==> src/rtl/vc_test_rand_delay_source_pkg.sv <==
// Shared encodings for the random-delay test source: FSM states, LFSR taps,
// and (trace builds only) the val/rdy trace helper.
package vc_test_rand_delay_source_pkg;

  typedef enum logic [1:0] {
    ST_INIT  = 2'd0,
    ST_DELAY = 2'd1,
    ST_SEND  = 2'd2
  } vc_state_e;

  localparam logic [31:0] VC_LFSR_TAPS = 32'h80200003;

`ifdef VC_TEST_RAND_DELAY_SOURCE_TRACE_EN
  // '#' = stalled, ' ' = idle with rdy, '.' = idle, otherwise the message text
  function automatic string vc_trace_valrdy(input logic val, input logic rdy, input string s);
    if (val && rdy)  return s;
    if (val && !rdy) return "#";
    if (!val && rdy) return " ";
    return ".";
  endfunction
`endif

endpackage

==> src/rtl/vc_test_rand_delay_lfsr.sv <==
// 32-bit Galois LFSR plus modulo draw: delay = lfsr mod (max_delay + 1).
// The LFSR steps only when next is high, so every draw consumes one value.
module vc_test_rand_delay_lfsr
  import vc_test_rand_delay_source_pkg::*;
#(
  parameter logic [31:0] p_seed = 32'hB5AD4ECE
) (
  input  logic        clk,
  input  logic        reset,
  input  logic        next,
  input  logic [31:0] max_delay,
  output logic [31:0] delay
);

  logic [31:0] lfsr;

  always_ff @(posedge clk or posedge reset) begin
    if (reset)     lfsr <= p_seed;
    else if (next) lfsr <= (lfsr >> 1) ^ (lfsr[0] ? VC_LFSR_TAPS : 32'd0);
  end

  // 33-bit divisor so max_delay = all-ones still yields a nonzero modulus
  assign delay = 32'({1'b0, lfsr} % ({1'b0, max_delay} + 33'd1));

endmodule

==> src/rtl/vc_test_rand_delay_source.sv <==
// Test source that streams m[0..] with a random 0..max_delay idle gap before
// each message. Define VC_TEST_RAND_DELAY_SOURCE_TRACE_EN for trace_module.
module vc_test_rand_delay_source
  import vc_test_rand_delay_source_pkg::*;
#(
  parameter int          p_msg_nbits = 1,
  parameter int          p_num_msgs  = 1024,
  parameter logic [31:0] p_seed      = 32'hB5AD4ECE
) (
  input  logic                   clk,
  input  logic                   reset,
  input  logic [31:0]            max_delay,
  output logic                   val,
  input  logic                   rdy,
  output logic [p_msg_nbits-1:0] msg,
  output logic                   done
);

  localparam int IW = $clog2(p_num_msgs) + 1;
  localparam int AW = (p_num_msgs > 1) ? $clog2(p_num_msgs) : 1;

  logic [p_msg_nbits-1:0] m [0:p_num_msgs-1];

  logic [IW-1:0]          index;
  logic [AW-1:0]          addr;
  logic [31:0]            count, count_next, delay;
  vc_state_e              state, state_next;
  logic                   in_range, xfer, draw;
  logic [p_msg_nbits-1:0] rd_msg;

  // Never index past the memory once every message has gone out
  assign in_range = index < IW'(p_num_msgs);
  assign addr     = AW'(index);
  assign rd_msg   = in_range ? m[addr] : '0;
  assign msg      = rd_msg;
  assign done     = !in_range || (rd_msg === {p_msg_nbits{1'bx}});

  assign val  = (state == ST_SEND) && !done;
  assign xfer = val && rdy;
  assign draw = (state == ST_INIT) || xfer;

  vc_test_rand_delay_lfsr #(.p_seed(p_seed)) u_lfsr (
    .clk      (clk),
    .reset    (reset),
    .next     (draw),
    .max_delay(max_delay),
    .delay    (delay)
  );

  always_comb begin
    state_next = state;
    count_next = count;
    case (state)
      ST_INIT, ST_SEND: begin
        if (draw) begin
          if (delay == 32'd0) state_next = ST_SEND;
          else begin
            state_next = ST_DELAY;
            count_next = delay;
          end
        end
      end
      ST_DELAY: begin
        count_next = count - 32'd1;
        if (count <= 32'd1) state_next = ST_SEND;
      end
      default: state_next = ST_INIT;
    endcase
  end

  always_ff @(posedge clk or posedge reset) begin
    if (reset) begin
      state <= ST_INIT;
      index <= '0;
      count <= '0;
    end else begin
      state <= state_next;
      count <= count_next;
      if (xfer) index <= index + 1'b1;
    end
  end

`ifdef VC_TEST_RAND_DELAY_SOURCE_TRACE_EN
  string msg_str;

  task trace_module(inout string trace_str);
    msg_str   = $sformatf("%x", msg);
    trace_str = {trace_str, vc_trace_valrdy(val, rdy, msg_str)};
  endtask
`endif

endmodule

==> config.mk <==
export PLATFORM = ihp-sg13g2
export DESIGN_NAME = vc_test_rand_delay_source
export DESIGN_NICKNAME = d
export VERILOG_FILES = /design/src/rtl/vc_test_rand_delay_source_pkg.sv /design/src/rtl/vc_test_rand_delay_lfsr.sv /design/src/rtl/vc_test_rand_delay_source.sv
export SDC_FILE = /design/constraint.sdc
export NUM_CORES = 2
export LEC_CHECK = 0
export BUFFER_PORTS_ARGS = -buffer_cell sg13g2_buf_4
export CORE_AREA = 30 30 449 619
export DETAILED_ROUTE_END_ITERATION = 12
export DIE_AREA = 0 0 479 649
export GPL_TIMING_DRIVEN = 1
export PLACE_DENSITY = 0.67
export SLEW_MARGIN = 20
export SYNTH_ARGS = -nofsm -noshare
export SYNTH_HDL_FRONTEND = slang
export SYNTH_SLANG_ARGS = --single-unit
==> constraint.sdc <==
create_clock -name clk -period 125.1 [get_ports clk]
set_clock_uncertainty 0.05 [all_clocks]
set_input_delay 12.51 -clock clk [delete_from_list [all_inputs] [get_ports clk]]
set_output_delay 12.51 -clock clk [all_outputs]
set_load 0.1 [all_outputs]
==> results.py <==
metrics = {
    "power": {
        "powerDensity_nw_per_um2": 2.329,
        "p_leak_nw": 9688,
        "ir_drop_mv": 0.2162,
    },
    "drt": {
        "wirelength_mm": 296.7,
        "firstDrtPassIters": 7,
        "route.detailed.drc": 0,
        "drtAntennaViolNets": 0,
        "first_iter_violations": 7391,
        "vias_per_cell": 7.721,
        "wire_per_inst_um": 32.93,
        "vias": 69556,
    },
    "clocking": {
        "clock_latency_ps": 230,
        "cts_buffers": 17,
        "clk_path_buf_depth": 2,
        "cts-root-buf": "buf_16",
        "cts_setup_buffers": 0,
        "cts_tree": "built",
        "post_cts_resized": 0,
        "clk_pin_slew_worst_paths_ps": 20,
        "htree_levels": 4,
        "holdBufCountCts": 0,
        "cts_sinks": 77,
    },
    "timing": {
        "setup_violations": 0,
        "tns_ps": 0,
        "rsz0062_at_grt": "false",
        "holdWs_ps": 228.0,
        "maxSlewViolCount": 0,
        "drv_fanout": 1,
        "period_share_pct": 56.90,
        "hold_violations": 0,
        "min_period_ps": 71180,
        "worst_slack_ps": 53920,
        "max_freq_mhz": 14.05,
        "worst-slew-pin-transition_ps": 700.4,
        "slew_headroom_pct": 72.07,
    },
    "global_routing": {
        "track_usage_pct": 11.72,
        "overflow": 0,
        "grt_pass1_wl_mm": 437.0,
        "antenna_found_initial": 2,
        "first_global_vias": 59896,
        "grt_max_degree": 17,
    },
    "die": {
        "die-area_sq_um": 310900,
        "nWellTaps": 0,
        "boundaryPins": 38,
        "start_util_pct": 48.76,
        "die_h_um": 649,
        "rows": 155,
        "die_w_um": 479,
        "core_area_sq_um": 245200,
    },
    "logic_synthesis": {
        "syn_inst": 9797,
        "ys_types": 52,
        "synth_fp_nets": 9832,
        "avgSynthCellArea_sq_um": 12.21,
        "ys_warn_count": 2,
        "ys_seq_area_share_pct": 3.155,
        "synth_seq_cells": 77,
        "syn_area_sq_um": 119600,
    },
    "critical_path": {
        "crit_path_frequent_cell": "o21ai_1",
        "worstPathArrival_ps": 71240,
        "crit_path_end_kind": "register",
        "cp-start-kind": "primary input",
        "required_ps": 125160,
        "r2r-end": "count[13]",
        "max_stage_delay_ps": 680,
        "r2r_start": "u_lfsr.lfsr[30]",
        "worstSetupEndpoint": "count[13]",
        "rrSetupSlack_ps": 66950,
        "worstSetupPathType": "primary input to register",
        "slowest_stage": "nand4_1",
        "crit_start": "max_delay[29]",
        "crit_fanout": 8,
        "r2r_cells": 311,
    },
    "layout": {
        "drive_gt1_share_pct": 9.969,
        "fin_nets": 9042,
        "syn_to_final_growth_pct": -20.99,
        "fillers": 16594,
    },
    "placed_design": {
        "hpwl_mm": 251.9,
        "routabilityCongestion": 0.6034,
        "dp_slack_ps": 55350,
        "port_buffers": 36,
    },
    "status": {
        "status": "complete, but fails checks",
        "violations": "fanout limit",
    },
    "hold_path": {
        "hold_path.class": "register to register",
    },
    "flow_run": {
        "drv_cap": 0,
    },
}
[Yosys cell counts (all sizes together)]
master	number	area share, %
and3	124	1.3
or4	44	0.56
inv	333	1.7
and4	43	0.54
buf	1534	26
nor3	303	2.7
a21oi	876	7.4
dfrbpq	77	3.2
nor4	120	1.4
nand4	130	1.2
o21ai	1125	8.5
a221oi	256	3.1
nand2	1042	6.7
nand3	354	2.7
xor2	106	1.3
nand3b	65	0.69
a22oi	201	1.8
mux2	88	1.4
nor2	909	5.9
dlygate4sd1	1	0.012
nand2b	182	1.5
tielo	1	0.0061
and2	268	2.1
or2	158	1.3
or3	110	1.2
mux4	1	0.032
a21o	343	3.7
nor2b	87	0.69
xnor2	916	11
[cell usage in the layout, fill, tap and decap left out, types with 244 or more instances in the layout]
cell,synthesis,routed
nand3_1,354,354
a21o_1,291,291
buf_1,254,688
nor2_1,782,782
a221oi_1,256,256
a21oi_1,710,710
and2_1,244,244
inv_1,263,266
xnor2_1,916,916
nand2_1,926,926
o21ai_1,1125,1125
[critical path: cells and delay by family]
| kind | cells | cell delay (ps) |
|---|---|---|
| AO/OA/AOI/OAI | 161 | 30870 |
| AND/OR/NAND/NOR | 93 | 16330 |
| buffers and inverters | 34 | 6520 |
| XOR/XNOR | 19 | 3990 |
| multiplexers | 4 | 900 |
[power breakdown]
part | switching (mW) | internal [mW]
registers | 0.00181 | 0.0363
logic | 0.0921 | 0.0505
clock network | 0.0100 | 0.0197
[cell type report]
class	count	area, sq um	share of cell area [%]
sequential	77	3772	3.993
inverter	333	2090	2.212
multi-input combinational	7851	82280	87.09
clock inverter	3	16.33	0.01729
clock buffer	17	771.1	0.8162
timing repair buffer	726	5534	5.858
antenna	1	5.443	0.005762
tie	1	7.258	0.007682
[registers in the layout, indices dropped and copies added (netlist names)]
signal,flops
index,11
state,2
u_lfsr.lfsr,32
count,32
[per-stage QoR]
stage	utilization [%]	power, mW	area (sq um)	std cells
6_report	38.52	0.2201	94470	9009
5_1_grt	38.52	0.2252	94470	9008
4_1_cts	38.52	0.2087	94470	9008
3_5_place_dp	38.20	0.1783	93680	8988
3_3_place_gp	38.20	0.1757	93680	8988
2_1_floorplan	-	0.1872	119600	9797
[kinds of logic (layout without fill, tap and decap cells)]
group	Yosys count	after routing	synth area share, %
AO/OA/AOI/OAI	2801	2801	24.59
buffers and inverters	1868	1079	28.03
flip-flops	77	77	3.155
other	1	2	0.006070
XOR/XNOR	1022	1022	12.41
multiplexers	89	89	1.398
AND/OR/NAND/NOR	3939	3939	30.41
[worst min-delay path by stage]
| stage | depth (start not counted) | endpoint | from |
|---|---|---|---|
| after global routing | 1 | index[2] | index[2] |
| after global placement | 1 | index[5] | index[5] |
| after floorplan | 1 | index[2] | index[2] |
| final | 1 | index[8] | index[8] |
| after CTS | 1 | index[9] | index[9] |
| after detailed placement | 1 | index[9] | index[9] |
[layer usage]
layer | global-route usage (%) | part of all wire [%] | vias up | wire length [um]
Metal2 | 30.29 | 45 | 32062 | 132400
Metal3 | 14.83 | 36 | 5917 | 106800
Metal5 | 0 | 0.23 | - | 670
Metal4 | 3.540 | 19 | 140 | 56820
Metal1 | - | - | 31437 | -
Power figures use the tool's default switching activity.
